==> src/rtl/ex_branch_resolve.sv <==
`default_nettype none
// ============================================================================
// Module   : ex_branch_resolve
// Purpose  : EX-stage branch/jump resolution, mispredict redirect, predictor
//            update and performance counting.
// Revision : 1.0 - initial release
// ============================================================================
module ex_branch_resolve #(
    parameter int CNT_W = 32
) (
    input  logic             clk,
    input  logic             reset,
    input  logic             valid_ex_i,
    input  logic             branch_ex_i,
    input  logic             jump_ex_i,
    input  logic             brn_pred_ex_i,
    input  logic             brn_taken_ex_i,
    input  logic [31:0]      curr_pc_ex_i,
    input  logic [31:0]      next_pred_pc_ex_i,
    input  logic [31:0]      next_seq_pc_ex_i,
    input  logic [31:0]      brn_eq_pc_ex_i,
    input  logic [31:0]      jump_tgt_ex_i,
    input  logic             redirect_ready_i,
    output logic             redirect_valid_o,
    output logic [31:0]      redirect_pc_o,
    output logic             flush_o,
    output logic             kill_ex_o,
    output logic             bp_upd_valid_o,
    output logic [31:0]      bp_upd_pc_o,
    output logic             bp_upd_taken_o,
    output logic [31:0]      bp_upd_tgt_o,
    output logic [CNT_W-1:0] br_cnt_o,
    output logic [CNT_W-1:0] mispred_cnt_o
);

    localparam logic [0:0] S_IDLE     = 1'b0;
    localparam logic [0:0] S_REDIRECT = 1'b1;

    logic [0:0]       r_state;
    logic [0:0]       w_next_state;
    logic             w_idle;
    logic             w_resolve;
    logic             w_mispredict;
    logic [31:0]      w_actual_pc;
    logic [31:0]      r_redirect_pc;
    logic             r_upd_valid;
    logic [31:0]      r_upd_pc;
    logic             r_upd_taken;
    logic [31:0]      r_upd_tgt;
    logic [CNT_W-1:0] r_br_cnt;
    logic [CNT_W-1:0] r_mis_cnt;

    // The fetch-time direction bit is implied by next_pred_pc; only the PC is compared.
    logic w_unused_pred;
    assign w_unused_pred = brn_pred_ex_i;

    assign w_idle       = (r_state == S_IDLE);
    assign w_resolve    = valid_ex_i & (branch_ex_i | jump_ex_i) & w_idle;
    assign w_actual_pc  = jump_ex_i   ? jump_tgt_ex_i :
                          branch_ex_i ? (brn_taken_ex_i ? brn_eq_pc_ex_i : next_seq_pc_ex_i) :
                                        next_seq_pc_ex_i;
    // Non-branch instructions are checked too, catching predictor aliasing.
    assign w_mispredict = valid_ex_i & w_idle & (w_actual_pc != next_pred_pc_ex_i);

    always_ff @(posedge clk) begin
        if (reset) begin
            r_state <= S_IDLE;
        end else begin
            r_state <= w_next_state;
        end
    end

    always_comb begin
        w_next_state = r_state;
        case (r_state)
            S_IDLE:     if (w_mispredict)     w_next_state = S_REDIRECT;
            S_REDIRECT: if (redirect_ready_i) w_next_state = S_IDLE;
            default:                          w_next_state = S_IDLE;
        endcase
    end

    always_comb begin
        redirect_valid_o = 1'b0;
        flush_o          = 1'b0;
        kill_ex_o        = 1'b0;
        if (r_state == S_REDIRECT) begin
            redirect_valid_o = 1'b1;
            flush_o          = 1'b1;
            kill_ex_o        = 1'b1;
        end
    end

    always_ff @(posedge clk) begin
        if (reset) begin
            r_redirect_pc <= 32'h0;
            r_upd_valid   <= 1'b0;
            r_upd_pc      <= 32'h0;
            r_upd_taken   <= 1'b0;
            r_upd_tgt     <= 32'h0;
            r_br_cnt      <= '0;
            r_mis_cnt     <= '0;
        end else begin
            r_upd_valid <= w_resolve;
            if (w_mispredict) begin
                r_redirect_pc <= w_actual_pc;
            end
            if (w_resolve) begin
                r_upd_pc    <= curr_pc_ex_i;
                r_upd_taken <= jump_ex_i | brn_taken_ex_i;
                r_upd_tgt   <= w_actual_pc;
            end
            if (w_resolve && (r_br_cnt != {CNT_W{1'b1}})) begin
                r_br_cnt <= r_br_cnt + CNT_W'(1);
            end
            if (w_mispredict && (r_mis_cnt != {CNT_W{1'b1}})) begin
                r_mis_cnt <= r_mis_cnt + CNT_W'(1);
            end
        end
    end

    assign redirect_pc_o  = r_redirect_pc;
    assign bp_upd_valid_o = r_upd_valid;
    assign bp_upd_pc_o    = r_upd_pc;
    assign bp_upd_taken_o = r_upd_taken;
    assign bp_upd_tgt_o   = r_upd_tgt;
    assign br_cnt_o       = r_br_cnt;
    assign mispred_cnt_o  = r_mis_cnt;

endmodule
`default_nettype wire
==> config.mk <==
export PLATFORM = asap7
export DESIGN_NAME = ex_branch_resolve
export DESIGN_NICKNAME = d
export VERILOG_FILES = /design/src/rtl/ex_branch_resolve.sv
export SDC_FILE = /design/constraint.sdc
export NUM_CORES = 1
export LEC_CHECK = 0
export BUFFER_PORTS_ARGS = -buffer_cell BUFx2_ASAP7_75t_R
export CORE_ASPECT_RATIO = 1.1
export CORE_MARGIN = 2.5
export CORE_UTILIZATION = 35
export CORNER = TC
export DETAILED_ROUTE_END_ITERATION = 7
export PLACE_DENSITY = 0.63
export SLEW_MARGIN = 40
export SYNTH_ARGS = -nofsm -noshare
export SYNTH_HDL_FRONTEND = slang
export SYNTH_SLANG_ARGS = --single-unit
==> constraint.sdc <==
# times in ps, capacitances in fF
create_clock -name clk -period 470 [get_ports clk]
set_input_delay 47 -clock clk [delete_from_list [all_inputs] [get_ports clk]]
set_output_delay 47 -clock clk [all_outputs]
set_load 5 [all_outputs]
# Word-level counts from Yosys, hierarchy flattened
# Cells that the tools add are included.
[word_totals] register_bits=163 ram_bits=0 latchBits=0 elab_cells=29 rom_bits=0 out_inout_bits=165 in_bits=168 memories=0
[classes] bitwise=7 n_eq_ne=3 reduce_logical=2 div=0 magnitude_cmp=0 n_mul=0 add_sub_neg=2 muxes=7 shift=0
[op_table] cell="two-way mux 32 bit" count=3
[op_table] cell="adder 32 x 1 -> 32 bit (second input constant)" count=2
[op_table] cell="!= test 32 bit (second input constant)" count=2
[op_table] cell="!= test 32 bit" count=1
[op_table] cell="bitwise AND 1 bit" count=4
[op_table] cell="two-way mux 1 bit" count=3
[op_table] cell="logical AND 1 bit" count=2
[op_table] cell="bitwise OR 1 bit" count=2
[op_table] cell="one-hot mux 1 bit (2 select lines)" count=1
[op_table] cell="inverter 1 bit" count=1

# Longest topological paths before layout
# Gate-level depths: netlist of the first run.
[depth] word_depth=7 depth_mapped=12

# Worst setup path before layout of the first run
# OpenSTA, ideal clock, no wires.
[synth_path] kind="input port to flip-flop" startpoint="in branch_ex_i" endpoint="reg r_mis_cnt[0], in the netlist mispred_cnt_o[0]" path_slack_ps=55.8 arrival_ps=394.1 n_path_buf=4 stages=12 setup_time_ps=20.1 cell_sequence="BUFx6f NAND2x2 BUFx6f AOI211x1 OR3x1 AO211x2 OR5x1 OR4x1 BUFx6f BUFx6f NAND2x1 AND3x2"
[synth_via] elab_chain_cells=5
[synth_lines] item="start, declared" line_no="14" rtl="input logic branch_ex_i,"
[synth_lines] item="two-way mux 32 bit" line_no="60" rtl="branch_ex_i ? (brn_taken_ex_i ? brn_eq_pc_ex_i : next_seq_pc_ex_i) :"
[synth_lines] item="two-way mux 32 bit" line_no="59" rtl="assign w_actual_pc = jump_ex_i ? jump_tgt_ex_i :"
[synth_lines] item="!= test 32 bit" line_no="63" rtl="assign w_mispredict = valid_ex_i & w_idle & (w_actual_pc != next_pred_pc_ex_i);"
[synth_lines] item="bitwise AND 1 bit" line_no="63"
[synth_lines] item="logical AND 1 bit" line_no="115" rtl="if (w_mispredict && (r_mis_cnt != {CNT_W{1'b1}})) begin"
[synth_lines] item="end signal, assigned" line_no="116" rtl="r_mis_cnt <= r_mis_cnt + CNT_W'(1);"
[synth_lines] item="end, declared" line_no="51" rtl="logic [CNT_W-1:0] r_mis_cnt;"
# No other way between the ends.
# A chain may end at the register's enable or synchronous reset.

# Worst setup path in the final report of the first run
[layout_path] startpoint="reg r_br_cnt[8], in the netlist br_cnt_o[8]" endpoint="reg r_br_cnt[28], in the netlist br_cnt_o[28]"
[layout_via] elab_chain_cells=2 elab_cells_between_ends=3 cone_classes="add/sub (1); eq/ne (1); reduce/logical (1)"
[layout_lines] item="start, declared" line_no="50" rtl="logic [CNT_W-1:0] r_br_cnt;"
[layout_lines] item="start signal, assigned" line_no="113" rtl="r_br_cnt <= r_br_cnt + CNT_W'(1);"
[layout_lines] item="branches (longest 2 deep; another with adder 32 x 1 -> 32 bit)"
# Parallel ways; which one is timed is not known.

==> results.cfg, run 1 <==
[outcome]
status = finished clean

[routing]
drt-total-wl_um = 4470
drc_errors = 0
viasPerCell = 7.23
wire_per_inst_um = 2.81
vias = 11490
drt_first_pass_iters = 4
ant_nets = 0
drt_iter0_markers = 215

[timing]
timing.final.hold_violations = 0
tightest_slew_ps = 175
slew_headroom_pct = 45.2
setup_viol = 0
skew_ps = 5.40
fin_crit_sh_pct = 90.4
drv_slew = 0
rsz0062_at_grt = no
fmax_mhz = 2350
tns_ps = 0
finalCriticalPeriod_ps = 425

[clock_network]
cts_root_buf = BUFx4
clk_latency_ps = 88
post_cts_resized = 0
cts_tree = built
cts_hold_buffers = 2
clock-sinks = 163
cts.clk_slew.worst_paths_ps = 17
postCtsSetupBuffers = 0
clockBufferDepth = 2
numCtsBuffers = 17
htree_levels = 4

[synth]
synth_fp_nets = 1263
synth_cell_type_count = 32
synth-seq-area-share_pct = 35.0
synth_top_area_share_pct = 35.0
avgSynthCellArea_um2 = 0.124
syn_inst = 1095
yosysWarnings = 1
ys_ff_latch = 163
synthesis.area_um2 = 136
yosys-top-cells-area = DFFHQNx1 (35%), OA211x2 (6.4%), OAI21x1 (6.0%), INVx1 (6.0%), AOI211x1 (4.8%)
post-synth-top-area-cell = DFFHQNx1

[critical_path]
endpoint_kind = flop
critPathMaxFanout = 5
path_cells = OR5x1 -> OR4x1 -> OR3x1 -> OR4x1 -> OR5x1 -> OR2x2 -> XNOR2x2 -> AND2x2
startpoint_type = flop
cp_top_family = simple AND/OR/NAND/NOR gates
worst-r2r-setup-slack_ps = 45
crit_buf_inv = 0
critPathKind = reg2reg
arrival_ps = 499
crit_path_max_incr_delay_ps = 65
required_ps = 544
cpMaxStageDelayCell = OR5x1

[final_layout]
most-common-layout-cells = BUFx2 (336), INVx1 (183), DFFHQNx1 (163), OA211x2 (74)
area_growth_pct = 25.7
final_core_util_pct = 45.0
final_layout_size_suffix_gt1_share_pct = 44.6
final_cells = 1590
final_common_cell = BUFx2
num-nets-final = 1596
diodes = 0
stdcell_area_um2 = 171

[floorplanning]
dieArea_um2 = 610
die_h_um = 25.7
rows = 75
coreArea_um2 = 379
die_w_um = 23.8
start_util_pct = 35.8
io_pins = 333

[grt]
grt_pass1_vias = 10774
grt_use_total_pct = 8.62
grt_max_degree = 71
grt_pass1_wl_um = 6510
grt_overflow = 0

[placed_design]
hpwlAfterDp_um = 3540
dpl.cell_count = 1555
gp_congestion = 0.553
place_area_um2 = 164
io_buffers = 331

[min_path]
hold_path.class = in2reg

[pwr]
worst_ir_drop_vdd_uv = 2370
power.total_mw = 1.13
leakagePower_nw = 156
power-per-cell-area_nw_per_um2 = 6640

[flow_run]
drv_cap = 0
[report_power, final]
group | switching, mW | leakage (nW) | internal, mW
registers | 0.00908 | 36.3 | 0.440
clock network | 0.161 | 9.45 | 0.275
logic | 0.142 | 110 | 0.106
[path summary, 6_finish.rpt]
path	from	cells past startpoint	endpoint
worst max-delay path	br_cnt_o[8]	8	br_cnt_o[28]
worst min-delay path	jump_tgt_ex_i[22]	4	redirect_pc_o[22]
worst max register to register	br_cnt_o[8]	8	br_cnt_o[28]
worst min register to register	mispred_cnt_o[31]	1	mispred_cnt_o[31]
[cell type report]
| type | instances | area [µm²] |
|---|---|---|
| fillers | 2064 | 209 |
| repair buffers | 389 | 30.3 |
| clock inverters | 2 | 0.146 |
| flip-flops and latches | 163 | 47.5 |
| clock buffers | 29 | 6.17 |
| multi-input cells | 671 | 74.0 |
| inverters | 186 | 8.21 |
| well taps | 150 | 4.37 |
[flip-flops by register name (all words and copies together), names as in the netlist]
| register | flops |
|---|---|
| bp_upd_pc_o | 32 |
| bp_upd_taken_o | 1 |
| bp_upd_tgt_o | 32 |
| bp_upd_valid_o | 1 |
| br_cnt_o | 32 |
| mispred_cnt_o | 32 |
| r_state | 1 |
| redirect_pc_o | 32 |
[through the flow]
stage | hold WS (ps) | worst slack (ps)
after CTS | 1.77 | 46.1
after detailed placement | 55.4 | -2.16
after global routing | 4.14 | 37.0
final | 11.9 | 44.9
after floorplan | 53.2 | 55.8
after global placement | 55.3 | -1.21
[tightest hold or removal path: stages]
cell	delay, ps
BUFx2	15
NOR2x1	17
OR5x1	27
OAI21x1	8
[Yosys cell counts, drive strengths merged]
master and count:
AND2 21, AND3 74, AND4 22, AND5 10, AO21 34, AO211 13, AO221 9, AO31 1
AOI21 6, AOI211 37, AOI221 1, BUF 75, DFFHQN 163, INV 186, NAND2 40, NOR2 45
NOR3 14, OA21 17, OA211 74, OAI21 70, OAI22 1, OR2 66, OR3 38, OR4 19
OR5 38, XNOR2 13, XOR2 8
[cell families after synthesis]
family	synth area share, %
and+or+nand+nor	27.3
AOI/OAI and AO/OA	24.7
buffers and inverters	10.5
DFF	35.0
xor gates and xnor gates	2.48
[per-layer routing]
layer	vias up	routed length [µm]	global-route usage [%]
M2	6132	1540	16.6
M6	0	0	0
M1	4461	-	-
M5	0	252	3.49
M3	749	1930	15.6
M4	148	752	6.97
M7	-	0	0
(Power assumes the default switching activity.)
==> run 2: changes to the inputs <==
--- a/config.mk
+++ b/config.mk
@@ -8,10 +8,11 @@
 export BUFFER_PORTS_ARGS = -buffer_cell BUFx2_ASAP7_75t_R
 export CORE_ASPECT_RATIO = 1.1
 export CORE_MARGIN = 2.5
-export CORE_UTILIZATION = 35
+export CORE_UTILIZATION = 32
 export CORNER = TC
 export DETAILED_ROUTE_END_ITERATION = 7
-export PLACE_DENSITY = 0.63
+export PLACE_DENSITY = 0.59
+export RECOVER_POWER = 25
 export SLEW_MARGIN = 40
 export SYNTH_ARGS = -nofsm -noshare
 export SYNTH_HDL_FRONTEND = slang
==> results.cfg, run 2 (synthesized netlist as in run 1, its figures left out) <==
[critical_path]
arrival_ps = 490
cpMaxStageDelayCell = DFFHQNx1
critPathKind = reg2reg
required_ps = 536
path_cells = OR5x1 -> OR4x1 -> OR3x1 -> OR4x1 -> OR5x1 -> OR2x2 -> XNOR2x2 -> AND2x2
startpoint_type = flop
endpoint_kind = flop
critPathMaxFanout = 5
crit_path_max_incr_delay_ps = 66

[routing]
vias = 11579
drt_iter0_markers = 233
drc_errors = 0
drt_first_pass_iters = 4
drt-total-wl_um = 4550
ant_nets = 0
viasPerCell = 7.21
wire_per_inst_um = 2.83

[timing]
whs_ps = 16.0
skew_ps = 7.16
finalCriticalPeriod_ps = 424
rsz0062_at_grt = no
slew_headroom_pct = 57.4
drv_slew = 0
timing.final.hold_violations = 0
setup_ws_ps = 46.0
tns_ps = 0
tightest_slew_ps = 136
setup_viol = 0
fin_crit_sh_pct = 90.2
fmax_mhz = 2360

[clock_network]
cts_root_buf = BUFx8
cts.clk_slew.worst_paths_ps = 12
clock-sinks = 163
numCtsBuffers = 17
clk_latency_ps = 82
post_cts_resized = 0
htree_levels = 4
clockBufferDepth = 2
cts_tree = built

[placed_design]
hpwlAfterDp_um = 3610
gp_congestion = 0.556
io_buffers = 331
place_ws_ps = 5.10
place_area_um2 = 165

[final_layout]
diodes = 0
stdcell_area_um2 = 173
num-nets-final = 1605
most-common-layout-cells = BUFx2 (336), INVx1 (183), DFFHQNx1 (163), OA211x2 (74)
final_layout_size_suffix_gt1_share_pct = 44.9
final_common_cell = BUFx2
area_growth_pct = 27.4

[pwr]
power-per-cell-area_nw_per_um2 = 6690
worst_ir_drop_vdd_uv = 2320
leakagePower_nw = 160

[floorplanning]
dieArea_um2 = 656
io_pins = 333
start_util_pct = 32.5
rows = 79
die_h_um = 26.6
die_w_um = 24.6
coreArea_um2 = 418

[grt]
grt_use_total_pct = 8.16
grt_overflow = 0
grt_pass1_vias = 10727
grt_max_degree = 72
grt_pass1_wl_um = 6590

[outcome]
status = finished clean

[flow_run]
drv_cap = 0

[min_path]
hold_path.class = in2reg
## run 2: cell count changes in the layout (fill, tap and decap cells not counted)
cell,delta
BUFx10,-19
BUFx8,+1
BUFx3,+4
BUFx4f,+4
INVx3,+1
BUFx12f,+1
BUFx4,-1
BUFx6f,+2
BUFx24,-3
BUFx16f,+18
## run 2: report_power, final
group | switching, mW | internal (mW)
logic | 0.144 | 0.110
registers | 0.00931 | 0.442
clock network | 0.173 | 0.278
## run 2: metal layers
metal  up-vias  wire length [µm]  track usage (%)  share of wire, %
M1        4478                 -                -                 -
M2        6212              1640             16.2                36
M3         732              1950             14.7                43
M4         157               720             6.46                16
M5           0               238             3.00               5.2
M6           0                 0                0                 0
M7           -                 0                0                 0
## run 2: layout make-up
cell class,count,area [µm²]
Clock buffer,27,6.39
Clock inverter,3,0.219
Fill cell,2220,245
Inverter,186,8.21
Multi-Input combinational cell,671,74.0
Sequential cell,163,47.5
Tap cell,158,4.61
Timing Repair Buffer,398,32.1
## run 2: worst max-delay path, delay by kind of cell, from the launching register on
family	cells	cell delay [ps]
xor+xnor	1	30
flops	1	66
simple gates	7	312
## run 2: worst paths after layout
check                         from            to  slack [ps]  cells after the start
hold reg to reg       br_cnt_o[31]  br_cnt_o[31]          59                      1
hold / removal    redirect_ready_i       r_state          16                      4
setup reg to reg       br_cnt_o[6]  br_cnt_o[28]          46                      8
setup / recovery       br_cnt_o[6]  br_cnt_o[28]          46                      8
## run 2: timing repair
item	in CTS	in global routing
hold buffers	1	0
setup buffers	0	0
endpoints found under the hold margin	1	0
## run 2: through the flow
| stage | instances | total power [mW] | util (%) |
|---|---|---|---|
| after floorplan | 1095 | 0.632 | - |
| after global placement | 1571 | 0.714 | 39.5 |
| after detailed placement | 1571 | 0.715 | 39.5 |
| after CTS | 1602 | 1.16 | 41.1 |
| after global routing | 1606 | 1.19 | 41.4 |
| final | 1606 | 1.16 | 41.4 |
==> run 3: changes to the inputs <==
--- a/config.mk
+++ b/config.mk
@@ -5,6 +5,7 @@
 export SDC_FILE = /design/constraint.sdc
 export NUM_CORES = 1
 export LEC_CHECK = 0
+export ABC_AREA = 1
 export BUFFER_PORTS_ARGS = -buffer_cell BUFx2_ASAP7_75t_R
 export CORE_ASPECT_RATIO = 1.1
 export CORE_MARGIN = 2.5
==> results.cfg, run 3 <==
[critical_path]
required_ps = 545
endpoint_kind = flop
cpMostUsedCell = NOR2x1
cpMaxStageDelayCell = DFFHQNx1
critPathKind = reg2reg
arrival_ps = 450
startpoint_type = flop
path_cells = NOR2x1 -> AND3x1 -> AND3x1 -> AND4x1 -> NAND2x1 -> NAND2x1 -> NOR2x1 -> INVx1 -> OA21x2 -> NOR2x1
crit_path_max_incr_delay_ps = 56
critPathMaxFanout = 8

[placed_design]
gp_congestion = 0.545
hpwlAfterDp_um = 3350
io_buffers = 331
place_area_um2 = 173
dpl.cell_count = 1720

[grt]
grt_max_degree = 80
grt_pass1_wl_um = 6320
grt_pass1_vias = 11041
grt_overflow = 0
grt_use_total_pct = 7.33

[timing]
timing.final.hold_violations = 0
rsz0062_at_grt = no
finalCriticalPeriod_ps = 375
fin_crit_sh_pct = 79.8
fmax_mhz = 2670
tns_ps = 0
skew_ps = 9.49
tightest_slew_ps = 172
drv_slew = 0
setup_viol = 0
slew_headroom_pct = 46.3

[synth]
yosysWarnings = 1
ys_ff_latch = 163
synth-xor-area-share_pct = 7.76
synth_common_cells = INVx1 (246), DFFHQNx1 (163), OA21x2 (136), NOR2x1 (133), OAI21x1 (95)
synth-seq-area-share_pct = 32.4
synth_compound_area_share_pct = 24.6
synthSimpleGateAreaFrac_pct = 24.2
post-synth-top-area-cell = DFFHQNx1
syn_inst = 1267
synth-adder-area-share_pct = 0
ys.flop_type = DFFHQNx1
synth_most_common_cell = INVx1
synth_top_area_share_pct = 32.4
synthArstFlopShare_pct = 0
synth_comb_area_leader = compound AO/OA/AOI/OAI gates
synth_cell_type_count = 28
avgSynthCellArea_um2 = 0.116
yosys-top-cells-area = DFFHQNx1 (32%), OA21x2 (9.5%), NOR2x1 (7.9%), OAI21x1 (7.6%), INVx1 (7.3%)
synth_fp_nets = 1435
synthesis.area_um2 = 147

[final_layout]
diodes = 0
stdcell_area_um2 = 186
most-common-layout-cells = BUFx2 (395), INVx1 (244), DFFHQNx1 (163), OA21x2 (136), NOR2x1 (133)
final_common_cell = BUFx2
area_growth_pct = 27.0
num-nets-final = 1810
final_cells = 1819
final_layout_size_suffix_gt1_share_pct = 45.9

[floorplanning]
io_pins = 333
die_h_um = 27.5
die_w_um = 25.4
coreArea_um2 = 451
rows = 82
start_util_pct = 32.6
dieArea_um2 = 698

[clock_network]
cts.clk_slew.worst_paths_ps = 14
cts_root_buf = BUFx8
clock-sinks = 163
postCtsSetupBuffers = 0
numCtsBuffers = 17
clockBufferDepth = 2
htree_levels = 4
cts_tree = built
clk_latency_ps = 84

[flow_run]
drv_cap = 0

[routing]
wl_m2_um = 1510
drt-total-wl_um = 4230
dr_wl_m3_um = 1860
wire_per_inst_um = 2.32
vias = 11413
route.m4.wl_um = 565
ant_nets = 0
drt_iter0_markers = 178
viasPerCell = 6.27
drc_errors = 0
drt_first_pass_iters = 4

[outcome]
status = finished clean

[pwr]
leakagePower_nw = 167
power-per-cell-area_nw_per_um2 = 6600
worst_ir_drop_vdd_uv = 2960

[min_path]
hold_path.class = in2reg
==> run 3: timing repair <==
item,CTS,global route
hold endpoints to repair,33,6
hold buffers,59,6
setup endpoints to repair,0,0
gates resized for setup,0,0
==> run 3: report_power, final <==
part	internal, mW	switching, mW
clock	0.292	0.198
combinational	0.131	0.159
sequential	0.442	0.00882
==> run 3: stage by stage <==
| stage | utilization [%] | total power, mW | setup slack [ps] | hold WS, ps |
|---|---|---|---|---|
| floorplan | - | 0.673 | 87.9 | 51.3 |
| global placement | 38.4 | 0.743 | 35.8 | 52.9 |
| detailed placement | 38.4 | 0.745 | 32.7 | 53.4 |
| CTS | 41.1 | 1.24 | 88.0 | 0.384 |
| global route | 41.3 | 1.27 | 79.9 | 7.08 |
| finish | 41.3 | 1.23 | 94.8 | 11.5 |
==> run 3: worst max-delay path: cells and delay by family, from the launching register on <==
kind                   cells  cell delay (ps)
and+or+nand+nor            8              261
DFF                        1               56
AOI/OAI and AO/OA          1               27
buffers and inverters      1               22
==> run 3: area by class of cell <==
cell class	instances	area, µm²
sequential	163	47.5
inverter	251	11.1
clock buffer	21	6.18
tap	164	4.78
timing repair buffer	422	32.2
clock inverter	11	1.50
fill	2340	264
multi-input combinational	787	83.0
==> run 3: path summary, 6_finish.rpt <==
kind                                        from            to  slack (ps)  depth (start not counted)
worst max-delay path                br_cnt_o[25]  br_cnt_o[15]          95                         10
worst min-delay path            redirect_ready_i       r_state          12                          4
worst max register to register      br_cnt_o[25]  br_cnt_o[15]          95                         10
worst min register to register      br_cnt_o[23]  br_cnt_o[23]          53                          1
==> run 3: cell families (layout without fill, tap and decap cells) <==
logic type                Yosys count  count (layout)
DFF                               163             163
buffers and inverters             317             705
xor gates and xnor gates           71              71
AOI/OAI and AO/OA                 339             339
and+or+nand+nor                   377             377
==> run 3: layer usage <==
layer / global-route usage (%) / share of wire, % / up-vias
M5: 3.62 / 7.0 / 2
M4: 5.31 / 13 / 190
M6: 0 / 0 / 0
M1: - / - / 4693
M3: 13.3 / 44 / 527
M2: 14.0 / 36 / 6001
M7: 0 / 0 / -
